## config.mk

```make
export PLATFORM = asap7
export DESIGN_NAME = epi_tracer_lci_queue_ctrl
export DESIGN_NICKNAME = d
export VERILOG_FILES = /design/src/rtl/epi_tracer_pkg.sv /design/src/rtl/epi_tracer_lci_queue_cell.sv /design/src/rtl/epi_tracer_lci_queue_ctrl.sv
export SDC_FILE = /design/constraint.sdc
export NUM_CORES = 1
export LEC_CHECK = 0
export ABC_CLOCK_PERIOD_IN_PS = 540
export CAP_MARGIN = 20
export CORE_MARGIN = 1
export CORE_UTILIZATION = 33
export CORNER = WC
export DETAILED_ROUTE_END_ITERATION = 6
export DONT_BUFFER_PORTS = 1
export PLACE_DENSITY = 0.6
export SLEW_MARGIN = 20
export SYNTH_ARGS = -nofsm -noshare
export SYNTH_HDL_FRONTEND = slang
export SYNTH_SLANG_ARGS = --single-unit
export TNS_END_PERCENT = 20
```

## constraint.sdc

```tcl
# times in ps, capacitances in fF
create_clock -name clk_i -period 540 [get_ports clk_i]
set_input_delay 108 -clock clk_i [delete_from_list [all_inputs] [get_ports clk_i]]
set_output_delay 108 -clock clk_i [all_outputs]
set_load 0.5 [all_outputs]
```

## src/rtl/epi_tracer_pkg.sv

```systemverilog
// Shared encodings for the tracer LCI queue: FSM states and push/pull cases.
package epi_tracer_pkg;

  // Controller states (2-bit, kept as plain constants for legacy tooling)
  localparam logic [1:0] ST_RUN   = 2'd0;
  localparam logic [1:0] ST_FLUSH = 2'd1;
  localparam logic [1:0] ST_DONE  = 2'd2;

  // Per-cycle transfer case, encoded as {push_fire, pull_fire}
  localparam logic [1:0] OP_NN = 2'b00;
  localparam logic [1:0] OP_NP = 2'b01;
  localparam logic [1:0] OP_PN = 2'b10;
  localparam logic [1:0] OP_PP = 2'b11;

endpackage

```

## src/rtl/epi_tracer_lci_queue_cell.sv

```systemverilog
// Next-state logic for one shift-queue entry (valid + LCI bit).
module epi_tracer_lci_queue_cell
  import epi_tracer_pkg::*;
(
  input  logic push_fire,
  input  logic pull_fire,
  input  logic wr_sel,
  input  logic push_last,
  input  logic clear,
  input  logic nbr_valid,
  input  logic nbr_lci,
  input  logic cur_valid,
  input  logic cur_lci,
  output logic nxt_valid,
  output logic nxt_lci
);

  // Hold, shift from the younger neighbour, or capture the pushed child
  always_comb begin
    nxt_valid = cur_valid;
    nxt_lci   = cur_lci;
    if (clear) begin
      nxt_valid = 1'b0;
      nxt_lci   = 1'b0;
    end else begin
      case ({push_fire, pull_fire})
        OP_NP: begin
          nxt_valid = nbr_valid;
          nxt_lci   = nbr_lci;
        end
        OP_PN: begin
          if (wr_sel) begin
            nxt_valid = 1'b1;
            nxt_lci   = push_last;
          end
        end
        OP_PP: begin
          if (wr_sel) begin
            nxt_valid = 1'b1;
            nxt_lci   = push_last;
          end else begin
            nxt_valid = nbr_valid;
            nxt_lci   = nbr_lci;
          end
        end
        default: begin
        end
      endcase
    end
  end

endmodule

```

## src/rtl/epi_tracer_lci_queue_ctrl.sv

```systemverilog
// LCI queue: shift-queue storage of child instructions with group-gated pulls
// and a flush sequence that drains complete groups and drops an open one.
module epi_tracer_lci_queue_ctrl
  import epi_tracer_pkg::*;
#(
  parameter  int DEPTH = 8,
  localparam int CNT_W = $clog2(DEPTH + 1)
) (
  input  logic             clk_i,
  input  logic             rst_i,
  input  logic             push_valid_i,
  input  logic             push_last_i,
  output logic             push_ready_o,
  output logic             pull_valid_o,
  input  logic             pull_ready_i,
  output logic             pull_last_o,
  output logic             parent_done_o,
  input  logic             flush_i,
  output logic             flush_done_o,
  output logic [CNT_W-1:0] count_o,
  output logic [CNT_W-1:0] groups_o,
  output logic             full_o,
  output logic             empty_o,
  output logic             open_group_o,
  output logic [DEPTH-1:0] valid_vec_o,
  output logic [DEPTH-1:0] lci_vec_o
);

  logic [1:0]       state_q, state_d;
  logic [DEPTH-1:0] valid_q, lci_q, valid_d, lci_d;
  logic [DEPTH:0]   valid_ext, lci_ext;
  logic [CNT_W-1:0] count_q, groups_q, wr_idx;
  logic             push_fire, pull_fire, clear;
  logic             open_group;

  assign full_o        = (count_q == CNT_W'(DEPTH));
  assign empty_o       = (count_q == '0);
  assign push_ready_o  = (state_q == ST_RUN) && !full_o;
  assign pull_valid_o  = valid_q[0] && (groups_q != '0);
  assign pull_last_o   = lci_q[0];
  assign push_fire     = push_valid_i && push_ready_o;
  assign pull_fire     = pull_valid_o && pull_ready_i;
  assign parent_done_o = pull_fire && lci_q[0];
  assign flush_done_o  = (state_q == ST_DONE);
  assign clear         = (state_q == ST_FLUSH) && (groups_q == '0) && (count_q != '0);
  assign wr_idx        = pull_fire ? (count_q - CNT_W'(1)) : count_q;
  assign count_o       = count_q;
  assign groups_o      = groups_q;
  assign valid_vec_o   = valid_q;
  assign lci_vec_o     = lci_q & valid_q;
  assign open_group_o  = open_group;
  assign valid_ext     = {1'b0, valid_q};
  assign lci_ext       = {1'b0, lci_q};

  // One next-state cell per entry; the top entry shifts in an empty slot
  for (genvar i = 0; i < DEPTH; i++) begin : g_cell
    epi_tracer_lci_queue_cell u_cell (
      .push_fire (push_fire),
      .pull_fire (pull_fire),
      .wr_sel    (wr_idx == CNT_W'(i)),
      .push_last (push_last_i),
      .clear     (clear),
      .nbr_valid (valid_ext[i+1]),
      .nbr_lci   (lci_ext[i+1]),
      .cur_valid (valid_q[i]),
      .cur_lci   (lci_q[i]),
      .nxt_valid (valid_d[i]),
      .nxt_lci   (lci_d[i])
    );
  end

  // The youngest valid entry decides whether a group is still open
  always_comb begin
    open_group = 1'b0;
    for (int i = 0; i < DEPTH; i++) begin
      if (valid_q[i]) open_group = !lci_q[i];
    end
  end

  // Flush sequencing: drain complete groups, drop the open tail, pulse done
  always_comb begin
    state_d = state_q;
    case (state_q)
      ST_RUN:   if (flush_i) state_d = ST_FLUSH;
      ST_FLUSH: if (count_q == '0) state_d = ST_DONE;
      ST_DONE:  state_d = ST_RUN;
      default:  state_d = ST_RUN;
    endcase
  end

  // State, storage and occupancy/group counters
  always_ff @(posedge clk_i) begin
    if (rst_i) begin
      state_q  <= ST_RUN;
      valid_q  <= '0;
      lci_q    <= '0;
      count_q  <= '0;
      groups_q <= '0;
    end else begin
      state_q <= state_d;
      valid_q <= valid_d;
      lci_q   <= lci_d;
      if (clear) begin
        count_q  <= '0;
        groups_q <= '0;
      end else begin
        case ({push_fire, pull_fire})
          OP_PN:   count_q <= count_q + CNT_W'(1);
          OP_NP:   count_q <= count_q - CNT_W'(1);
          default: count_q <= count_q;
        endcase
        groups_q <= groups_q + CNT_W'(push_fire && push_last_i)
                             - CNT_W'(pull_fire && lci_q[0]);
      end
    end
  end

endmodule

```

-- Word-level counts from Yosys, hierarchy flattened
Index checks and enable logic that the tools add are counted.
W data, S select, Z words.
- bits in writable memories: 0
- flip-flop bits (word level): 26
- ROM bits: 0
- memories: 0
- latch bits: 0
- input port bits: 6
- logic and storage cells: 143
- div/mod/pow operators: 0
- eq/ne operators: 23
- multiply operators: 0
- bitwise logic cells: 1
- muxes and demuxes: 61
- shift-type cells: 0
- magnitude comparators: 0
- reductions and logical operators: 35
- $add $sub $neg: 4
- operator list (cell ; count):
    $pmux W1 S3 ; 16
    $mux W1 ; 40
    $reduce_and A2 Y1 ; 9
    $eq A4 B3 Y1 const B ; 4
    $ne A2 B1 Y1 const B ; 8
    $logic_not A4 Y1 ; 3
    $logic_not A1 Y1 ; 9
    $and A8 B8 Y8 ; 1
    $eq A4 B2 Y1 const B ; 2
    $logic_and A1 B1 Y1 ; 8
    $pmux W4 S2 ; 1
    $reduce_bool A4 Y1 ; 2
    $eq A2 B2 Y1 const B ; 3
    $add A4 B1 Y4 ; 1
    $add A4 B1 Y4 const B ; 1
    $eq A2 B1 Y1 const B ; 2
    $eq A4 B1 Y1 const B ; 1
    $eq A4 B4 Y1 const B ; 1
    $mux W2 ; 2
    $mux W4 ; 1
    $ne A2 B2 Y1 const B ; 2
    $pmux W2 S2 ; 1
    $sub A4 B1 Y4 ; 1
    $sub A4 B1 Y4 const B ; 1
    other kinds (4) ; 4

-- Depth between registers and ports, before layout
Gate-level depths: netlist (run 1).
- word-level depth: 9
- depth in mapped cells: 11
- gate-level depth less buffers: 9

-- Modules after synthesis
Synthesis (run 1) repeated with hierarchy kept, for this count alone.
- cells, all modules: 254
- area, all modules: 29.364 um2
- by module, submodules not included (module ; area each (um2) ; sequential area each (um2) ; cells each ; instances):
    epi_tracer_lci_queue_ctrl ; 21.433 ; 7.582 ; 174 ; 1
    epi_tracer_lci_queue_cell ; 0.991 ; 0.000 ; 10 ; 8

-- Worst setup path after synthesis (run 1)
No wires, ideal clock.
- path kind: register -> register
- start: reg count_q[1] (netlist: count_o[1])
- end: reg groups_q[2] (netlist: groups_o[2])
- path slack: -7.7 ps
- clock period less this slack: 547.7 ps
- data arrival time: 519.5 ps
- stages on the path, launching flop included: 12
- library setup time: 28.1 ps
- data required time: 511.9 ps
- buffers on the path: 2
- path through: DFFHQNx1 -> BUFx6f -> NAND3x1 -> OA211x2 -> BUFx6f -> AOI21x1 -> NOR2x1 -> OR2x2 -> FAx1 -> XNOR2x2 -> XNOR2x2 -> AND2x2
- longest elaborated chain between the ends: 7
- elaborated cells on any way between the ends: 10
- those cells by class: add/sub: 2; eq/ne: 1; reduce/logical: 7
- RTL lines (what ; line ; source):
    from (decl) ; epi_tracer_lci_queue_ctrl.sv:32 ; logic [CNT_W-1:0] count_q, groups_q, wr_idx;
    from (signal assigned) ; epi_tracer_lci_queue_ctrl.sv:108 ; OP_PN: count_q <= count_q + CNT_W'(1);
    from (signal assigned) ; epi_tracer_lci_queue_ctrl.sv:109 ; OP_NP: count_q <= count_q - CNT_W'(1);
    from (signal assigned) ; epi_tracer_lci_queue_ctrl.sv:110 ; default: count_q <= count_q;
    $eq A4 B4 Y1 ; epi_tracer_lci_queue_ctrl.sv:36 ; assign full_o = (count_q == CNT_W'(DEPTH));
    $logic_not A1 Y1 ; epi_tracer_lci_queue_ctrl.sv:38 ; assign push_ready_o = (state_q == ST_RUN) && !full_o;
    $logic_and A1 B1 Y1 ; epi_tracer_lci_queue_ctrl.sv:38 ;
    $logic_and A1 B1 Y1 ; epi_tracer_lci_queue_ctrl.sv:41 ; assign push_fire = push_valid_i && push_ready_o;
    $logic_and A1 B1 Y1 ; epi_tracer_lci_queue_ctrl.sv:112 ; groups_q <= groups_q + CNT_W'(push_fire && push_last_i)
    $add A4 B1 Y4 ; epi_tracer_lci_queue_ctrl.sv:112 ;
    $sub A4 B1 Y4 ; epi_tracer_lci_queue_ctrl.sv:113 ; - CNT_W'(pull_fire && lci_q[0]);
    to (signal assigned) ; epi_tracer_lci_queue_ctrl.sv:112 ;
    to (decl) ; epi_tracer_lci_queue_ctrl.sv:32 ;
Parallel ways exist; a longest one is shown, timed or not.
A chain may end at the register's enable or synchronous reset.

-- Worst setup path in the final report (run 1)
- start: reg valid_q[1] (netlist: valid_vec_o[1])
- end: out open_group_o
- longest elaborated chain between the ends: 7
- RTL lines (what ; line ; source):
    from (decl) ; epi_tracer_lci_queue_ctrl.sv:30 ; logic [DEPTH-1:0] valid_q, lci_q, valid_d, lci_d;
    from (signal assigned) ; epi_tracer_lci_queue_ctrl.sv:101 ; valid_q <= valid_d;
    $mux W1 (7 in a row) ; epi_tracer_lci_queue_ctrl.sv:76 ; if (valid_q[i]) open_group = !lci_q[i];
    to (decl) ; epi_tracer_lci_queue_ctrl.sv:24 ; output logic open_group_o,
No other way between the ends.

==> results.toml, run 1 <==
[cts]
clk_latency_ps = 80
cts_setup_buffers = 3
ctsResizeCount = 0
htree_levels = 1
numCtsBuffers = 3
cts-root-buf = "BUFx2"
clk_pin_slew_ps = 76
cts_sinks = 26
cts_tree = "built"
cts_hold_buf = 0
clockBufferDepth = 2

[final_layout]
area_growth_pct = 2.251
fill_cells = 455
nets = 262
antenna-diode-count = 0
drive_gt1_share_pct = 33.86
stdcell_area_sq_um = 31.13

[power_and_ir_drop]
total_power_mw = 0.1352
pwr-share-comb_pct = 44.3
ir_drop_uv = 1163
internal_power_mw = 0.08491
clockPowerShare_pct = 14.7
seq_power_share_pct = 41.0
p_sw_mw = 0.04992
p_per_area_nw_per_um2 = 4344
p_sw_share_pct = 36.92
cellLeakagePower_nw = 392.3

[yosys]
yosysTopAreaCell = "DFFHQNx1"
avgSynthCellArea_sq_um = 0.1162
ys_seq_elements = 26
yosysTopAreaCellShare_pct = 24.90
synth_area_leaders = "DFFHQNx1 25%, AND2x2 7.2%, AO21x1 6.9%"
syn_area_sq_um = 30.44
yosysWarnings = 1
syn_inst = 262
synth_nets = 269
synth.distinct_cells = 35
synth-seq-area-share_pct = 24.90

[placement]
postPlaceCellArea_sq_um = 30.62
hpwl_um = 524.4
pre_cts_ws_ps = 13.00
numPortBuffers = 0
place.gp.congestion = 0.6046

[timing]
setup_ws_ps = -18.86
rsz0062_at_grt = "yes"
tightest_slew_ps = 120.3
final.min_clock_period_ps = 558.9
hold_viol_final = 0
maxSlewViolCount = 0
max-slew-margin-rel_pct = 62.42
finClkSkew_ps = 9.322
setup_viol = 1
timing.final.crit_share_pct = 103.5
timing.fmax_mhz = 1789

[run_status]
violations = "negative setup slack"
status = "finished, violations left"

[detailed_routing]
dr_wl_m4_um = 84
viasPerCell = 6.744
drt-wirelength-per-cell_um = 2.049
wl_m2_um = 260
first_iter_violations = 45
totalWireLength_um = 664
dr.pass1.iters = 4
drc = 0
wl_m3_um = 298
ant_nets = 0
via_count = 2185

[worst_setup_path]
worst_path_most_repeated_cell = "AO221x1"
startpoint_type = "register"
crit_fanout = 4
required_ps = 432
worst_setup_path_end_kind = "primary output"
rr_worst_depth = 9
cpPeakStageDelay_ps = 108
path_class = "register to primary output"
arrival_ps = 451
cp_slowest_cell = "DFFHQNx1"
cp_cell_sequence = "AND2x2 > AO221x1 > AO221x1 > AO221x1 > OA211x2 > AO21x1"

[hold_path]
hp-class = "input pin to register"
whs_path_depth = 2

[die]
die-area_sq_um = 134.7
num_io_pins = 38
num_rows = 35
coreArea_sq_um = 90.32
die_x_um = 11.60
initial_core_util_pct = 33.70
die_h_um = 11.60

[global_route]
grt_overflow_total = 0
grt_pass1_vias = 2005
grt_pass1_wl_um = 1023
grt_max_degree = 20
grt_usage_pct = 5.950

[run]
drv_cap = 0
[layout by cell type (no fill, tap or decap)]
master and instances:
OR2x2 2, OR5x1 1, DFFHQNx1 26, AND5x1 2
INVx2 3, AND3x1 17, OR4x1 1, NAND2x1 14
AO221x1 6, XNOR2x2 7, AOI21x1 10, AO221x2 1
OA31x2 2, AO32x1 3, OR4x2 1, AND4x2 1
AND2x2 25, BUFx2 22, XNOR2x1 2, AND4x1 9
NOR3x2 1, AO21x1 24, NAND3x1 2, OA21x2 11
OR3x1 3, AOI211x1 2, INVx1 26, FAx1 1
INVx3 1, NOR2x1 19, OR5x2 1, OA211x2 8
[flip-flops by register name, summed over array words and instances (netlist names)]
signal / count
count_o: 4
groups_o: 4
lci_q: 8
state_q: 2
valid_vec_o: 8
[logic make-up (layout without fill, tap and decap cells)]
kind of cell / after synthesis / after routing / share of synthesized area (%)
compound gates: 67 / 67 / 24.62
xor+xnor: 9 / 9 / 4.837
fa+ha+maj: 1 / 1 / 0.6705
buf+inv: 60 / 52 / 14.27
flops: 26 / 26 / 24.90
simple gates: 99 / 99 / 30.70
[per-layer routing]
metal / vias up / global-route usage [%]
M5: 2 / 1.224
M6: 0 / 0
M7: - / 0
M3: 136 / 11.39
M2: 1166 / 13.25
M4: 20 / 3.252
M1: 861 / -
[per-stage QoR]
step	TNS [ps]	instances	hold slack [ps]	utilization, %
after floorplan	-3.693	262	97.40	-
after global placement	0	317	118.3	33.90
after detailed placement	0	317	118.9	33.90
after CTS	-24.71	324	22.94	34.46
after global routing	-47.56	324	20.32	34.46
final	-18.86	324	25.14	34.46
[final cells by class]
| type | count | area, sq um | share of cell area (%) |
|---|---|---|---|
| Tap cell | 70 | 2.041 | 6.557 |
| Clock buffer | 3 | 0.2187 | 0.7026 |
| Inverter | 29 | 1.312 | 4.215 |
| Timing Repair Buffer | 19 | 1.385 | 4.450 |
| Sequential cell | 26 | 7.582 | 24.36 |
| Clock inverter | 1 | 0.07290 | 0.2342 |
| Multi-Input combinational cell | 176 | 18.52 | 59.48 |
[synthesized netlist by cell type (all sizes together)]
library cell,count
AND4,10
AO21,24
AND2,25
NAND2,14
AO221,7
INV,29
NAND3,2
NOR2,19
AO32,3
AOI21,10
OA31,2
OR5,2
OA211,8
OA21,11
OR4,2
AOI211,2
AND5,2
AND3,17
DFFHQN,26
XNOR2,9
OR3,3
OR2,2
BUF,31
FA,1
NOR3,1
[critical path: cells and delay by family, from the launching register on]
kind	cells	cell delay, ps
AOI/OAI and AO/OA	5	222
and+or+nand+nor	1	41
DFF	1	108
[power by group through the flow]
stage / registers, mW / logic [mW] / clock network, mW
3_3_place_gp: 0.0579 / 0.0587 / 0
5_1_grt: 0.0559 / 0.0633 / 0.0218
6_report: 0.0555 / 0.0599 / 0.0198
4_1_cts: 0.0556 / 0.0602 / 0.0206
2_1_floorplan: 0.0574 / 0.0592 / 0
3_5_place_dp: 0.0580 / 0.0586 / 0
[path summary, 6_finish.rpt]
| path | startpoint | endpoint | slack, ps |
|---|---|---|---|
| max | valid_vec_o[1] | open_group_o | -19 |
| min | rst_i | state_q[0] | 25 |
| max reg2reg | lci_q[0] | groups_o[2] | 6 |
| min reg2reg | state_q[1] | state_q[0] | 116 |
No activity file was read; power rests on OpenSTA's default activity.
==> inputs of run 2 (changes only) <==
==> constraint.sdc (replaced) <==
# times in ps, capacitances in fF
create_clock -name clk_i -period 540 [get_ports clk_i]
set_input_delay 54 -clock clk_i [delete_from_list [all_inputs] [get_ports clk_i]]
set_output_delay 54 -clock clk_i [all_outputs]
set_load 0.5 [all_outputs]
==> results.toml, run 2 (synthesis gave the netlist of run 1 again) <==
[run_status]
status = "completed"

[timing]
whs_ps = 4.190
timing.fmax_mhz = 1920
maxSlewViolCount = 0
final.min_clock_period_ps = 520.9
timing.final.crit_share_pct = 96.46
hold_viol_final = 0
max-slew-margin-rel_pct = 52.95
setup_viol = 0
setup_ws_ps = 19.13
tightest_slew_ps = 150.6
rsz0062_at_grt = "no"
finClkSkew_ps = 8.406

[die]
die-area_sq_um = 134.7
die_h_um = 11.60
initial_core_util_pct = 33.70
num_io_pins = 38
num_rows = 35
die_x_um = 11.60
coreArea_sq_um = 90.32

[final_layout]
stdcell_area_sq_um = 31.33
fill_cells = 461
final_cell_mix = "26 x INVx1, 26 x DFFHQNx1, 25 x AND2x2"
antenna-diode-count = 0
area_growth_pct = 2.922
drive_gt1_share_pct = 34.38
nets = 264

[detailed_routing]
via_count = 2205
drt-wirelength-per-cell_um = 1.997
dr.pass1.iters = 3
drc = 0
ant_nets = 0
totalWireLength_um = 651
first_iter_violations = 75
viasPerCell = 6.764

[global_route]
grt_usage_pct = 5.739
grt_overflow_total = 0
grt_max_degree = 20
grt_pass1_vias = 1925
grt_pass1_wl_um = 991

[power_and_ir_drop]
cellLeakagePower_nw = 395.9
p_per_area_nw_per_um2 = 4323
ir_drop_uv = 1276

[worst_setup_path]
startpoint_type = "register"
cp_slowest_cell = "DFFHQNx1"
crit_fanout = 9
cp_cell_sequence = "BUFx4f > INVx1 > AO221x1 > AO221x1 > AO221x1 > OA211x2 > AO21x1"
worst_setup_path_end_kind = "primary output"
path_depth = 7
cp_num_buf_inv = 2
path_class = "register to primary output"
rr_worst_depth = 7
r2r_end = "lci_q[3]"
worst_path_most_repeated_cell = "AO221x1"
cpPeakStageDelay_ps = 98
required_ps = 486
startpoint = "valid_vec_o[0]"
path_delay_family = "compound AO/OA/AOI/OAI gates"
rrSetupSlack_ps = 29
reg2reg_from = "groups_o[0]"
cp-endpoint = "open_group_o"
arrival_ps = 467

[placement]
place.gp.congestion = 0.5672
pre_cts_ws_ps = 19.41
hpwl_um = 502.8
numPortBuffers = 0
postPlaceCellArea_sq_um = 30.55

[cts]
cts-root-buf = "BUFx2"
cts_tree = "built"
cts_sinks = 26
clockBufferDepth = 2
numCtsBuffers = 3
htree_levels = 1
clk_pin_slew_ps = 67
clk_latency_ps = 77

[hold_path]
hp-class = "input pin to register"

[run]
drv_cap = 0
-- run 2: changes by cell type in the layout (fill, tap and decap cells not counted) --
cell	change
BUFx4f	+1
BUFx3	+1
-- run 2: through the flow --
stage	std cells	util (%)	setup TNS, ps	power [mW]
floorplan	262	-	-3.693	0.1165
CTS	324	34.48	0	0.1361
detailed placement	316	33.82	0	0.1168
global route	326	34.69	0	0.1408
finish	326	34.69	0	0.1354
global placement	316	33.82	0	0.1167
-- run 2: what timing repair did --
item,4_1_cts,5_1_grt
hold endpoints to repair,6,0
resized for setup,1,2
setup endpoints to repair,1,2
setup buffers,1,2
hold buffers,3,0
-- run 2: power breakdown --
group	leakage (nW)	internal [mW]	switching (mW)
Clock	3.89	0.00520	0.0136
Combinational	325	0.0288	0.0322
Sequential	67.3	0.0518	0.00347
-- run 2: layout make-up --
| cell class | instances | area, sq um | area share, % |
|---|---|---|---|
| multi-input combinational | 176 | 18.52 | 59.10 |
| sequential | 26 | 7.582 | 24.20 |
| tap | 70 | 2.041 | 6.515 |
| timing repair buffer | 21 | 1.589 | 5.072 |
| inverter | 29 | 1.312 | 4.188 |
| clock buffer | 3 | 0.2187 | 0.6980 |
| clock inverter | 1 | 0.07290 | 0.2327 |
-- run 2: worst register-to-register path, stage by stage, from the launching register on --
cell and delay (ps):
DFFHQNx1 106, AND4x1 57, BUFx2 53, OR3x1 78, AND3x1 66, AO21x1 42, AO221x2 46, AND4x1 45
-- run 2: how the worst min path moves through the flow --
stage	from	to	slack, ps	cells after the start
finish	rst_i	state_q[1]	4	3
global route	push_last_i	lci_q[7]	2	2
CTS	rst_i	state_q[1]	2	3
detailed placement	rst_i	state_q[0]	70	2
global placement	rst_i	state_q[0]	70	2
floorplan	rst_i	state_q[0]	67	2
-- run 2: per-layer routing --
| metal | wire (um) | track usage (%) | vias to the layer above |
|---|---|---|---|
| M7 | 0 | 0 | - |
| M6 | 0 | 0 | 0 |
| M4 | 89 | 3.192 | 19 |
| M5 | 14 | 0.8264 | 0 |
| M1 | - | - | 865 |
| M3 | 288 | 10.76 | 159 |
| M2 | 258 | 13.29 | 1162 |
==> inputs of run 3 (changes only) <==
--- a/config.mk
+++ b/config.mk
@@ -5,6 +5,7 @@
 export SDC_FILE = /design/constraint.sdc
 export NUM_CORES = 1
 export LEC_CHECK = 0
+export ABC_AREA = 1
 export ABC_CLOCK_PERIOD_IN_PS = 540
 export CAP_MARGIN = 20
 export CORE_MARGIN = 1
==> results.toml, run 3 <==
[die]
num_rows = 38
die-area_sq_um = 154.3
die_x_um = 12.42
initial_core_util_pct = 33.70
die_h_um = 12.42
coreArea_sq_um = 106.4
num_io_pins = 38

[final_layout]
mostFrequentLayoutCell = "OAI21x1"
fill_cells = 524
antenna-diode-count = 0
area_growth_pct = 7.117
final_cell_mix = "48 x OAI21x1, 38 x INVx1, 28 x NOR2x1"
drive_gt1_share_pct = 29.94
stdcell_area_sq_um = 38.40
instances_no_fill = 390
nets = 322

[cts]
numCtsBuffers = 3
cts-root-buf = "BUFx2"
cts_tree = "built"
clk_latency_ps = 80
htree_levels = 1
cts_sinks = 26
clk_pin_slew_ps = 78
ctsResizeCount = 0
clockBufferDepth = 2

[yosys]
synth-seq-area-share_pct = 21.15
ys_seq_elements = 26
synth.distinct_cells = 32
synth-main-ff-cell = "DFFHQNx1"
async_reset_ff_share_pct = 0
avgSynthCellArea_sq_um = 0.1164
synth_area_leaders = "DFFHQNx1 21%, OAI21x1 16%, AOI21x1 8.1%"
yosysTopAreaCellShare_pct = 21.15
synthTopCellsByCount = "48 x OAI21x1, 38 x INVx1, 28 x NOR2x1"
syn_area_sq_um = 35.85
syn_inst = 308
yosysTopAreaCell = "DFFHQNx1"
yosysWarnings = 1
synth_most_common_cell = "OAI21x1"
synth_nets = 315

[detailed_routing]
ant_nets = 0
totalWireLength_um = 678
drc = 0
drt-wirelength-per-cell_um = 1.738
wl_m2_um = 272
via_count = 2454
dr.max_layer_used = "M5"
wl_m3_um = 327
dr_wl_m4_um = 49
viasPerCell = 6.292
dr.pass1.iters = 3
first_iter_violations = 36

[global_route]
grt_max_degree = 24
grt_overflow_total = 0
grt_usage_pct = 5.623
grt_pass1_vias = 2295
grt_pass1_wl_um = 1119

[timing]
max-slew-margin-rel_pct = 45.01
hold_viol_final = 0
final.min_clock_period_ps = 509.5
fin_setup_tns_ps = 0
maxSlewViolCount = 0
rsz0062_at_grt = "no"
tightest_slew_ps = 176.0
whs_ps = 6.177
finClkSkew_ps = 8.364
timing.fmax_mhz = 1963
timing.final.crit_share_pct = 94.35
setup_viol = 0

[worst_setup_path]
r2r_end = "lci_q[1]"
rrSetupSlack_ps = 30
path_class = "register to register"
required_ps = 601
reg2reg_from = "groups_o[2]"
startpoint_type = "register"
worst_setup_path_end_kind = "register"
crit_fanout = 8
startpoint = "groups_o[2]"
rr_worst_depth = 11
cp-endpoint = "lci_q[1]"
arrival_ps = 570

[power_and_ir_drop]
p_per_area_nw_per_um2 = 3567
cellLeakagePower_nw = 487.3
ir_drop_uv = 1038

[placement]
postPlaceCellArea_sq_um = 37.24
place.gp.congestion = 0.5671
hpwl_um = 552.7
numPortBuffers = 0
dp.cells = 375

[hold_path]
hp-class = "input pin to register"

[run_status]
status = "completed"

[run]
drv_cap = 0
==> run 3: worst min path at each step <==
stage / start / to / slack, ps / cells after the start
floorplan: rst_i / state_q[0] / 45 / 1
global placement: rst_i / state_q[0] / 46 / 1
detailed placement: rst_i / state_q[0] / 47 / 1
CTS: push_valid_i / count_o[0] / 6 / 3
global route: push_last_i / lci_q[4] / 6 / 4
finish: push_valid_i / count_o[0] / 6 / 3
==> run 3: cells by family (layout without fill, tap and decap cells) <==
logic type | count (synthesis) | in the layout | synth area share (%)
flip-flops | 26 | 26 | 21.15
AND/OR/NAND/NOR | 111 | 111 | 34.97
adder cells (fa/ha/maj) | 1 | 1 | 0.5693
buffers and inverters | 71 | 77 | 11.51
XOR/XNOR | 3 | 3 | 1.342
AO/OA/AOI/OAI | 96 | 96 | 30.46
==> run 3: cell type report <==
type                            count  area (sq um)  share of cell area [%]
Tap cell                           76         2.216                   5.771
Sequential cell                    26         7.582                   19.74
Multi-Input combinational cell    211         24.14                   62.87
Clock buffer                        4        0.3353                  0.8732
Timing Repair Buffer               24         1.793                   4.670
Inverter                           49         2.333                   6.074
==> run 3: stage by stage <==
step,setup slack [ps],utilization (%),total power [mW]
6_report,30.49,36.10,0.1370
4_1_cts,12.73,35.59,0.1365
5_1_grt,6.306,36.10,0.1427
3_5_place_dp,23.74,35.01,0.1154
2_1_floorplan,0.5764,-,0.1103
3_3_place_gp,25.03,35.01,0.1152
==> run 3: what timing repair did <==
action,4_1_cts,5_1_grt
hold endpoints to repair,2,0
hold buffers,4,0
setup buffers,0,7
setup endpoints to repair,0,3
==> run 3: power breakdown <==
part | internal (mW) | switching, mW | total (mW)
sequential | 0.0499 | 0.00319 | 0.0532
clock | 0.00715 | 0.0149 | 0.0221
combinational | 0.0225 | 0.0388 | 0.0617
total | 0.0796 | 0.0569 | 0.137
==> run 3: routing by layer <==
layer	GRT usage (%)	vias to the layer above
M2	13.06	1356
M4	1.711	24
M5	1.660	0
M6	0	0
M1	-	992
M7	0	-
M3	10.98	82
==> run 3: critical path: stages (launching register included) <==
cell and delay, ps:
DFFHQNx1 119, NAND2x1 41, OAI21x1 31, BUFx3 52, OAI21x1 27, OAI21x1 38
NAND2x2 55, BUFx3 42, OAI21x1 15, AOI21x1 23, NOR2x1 29, NOR2x2 16
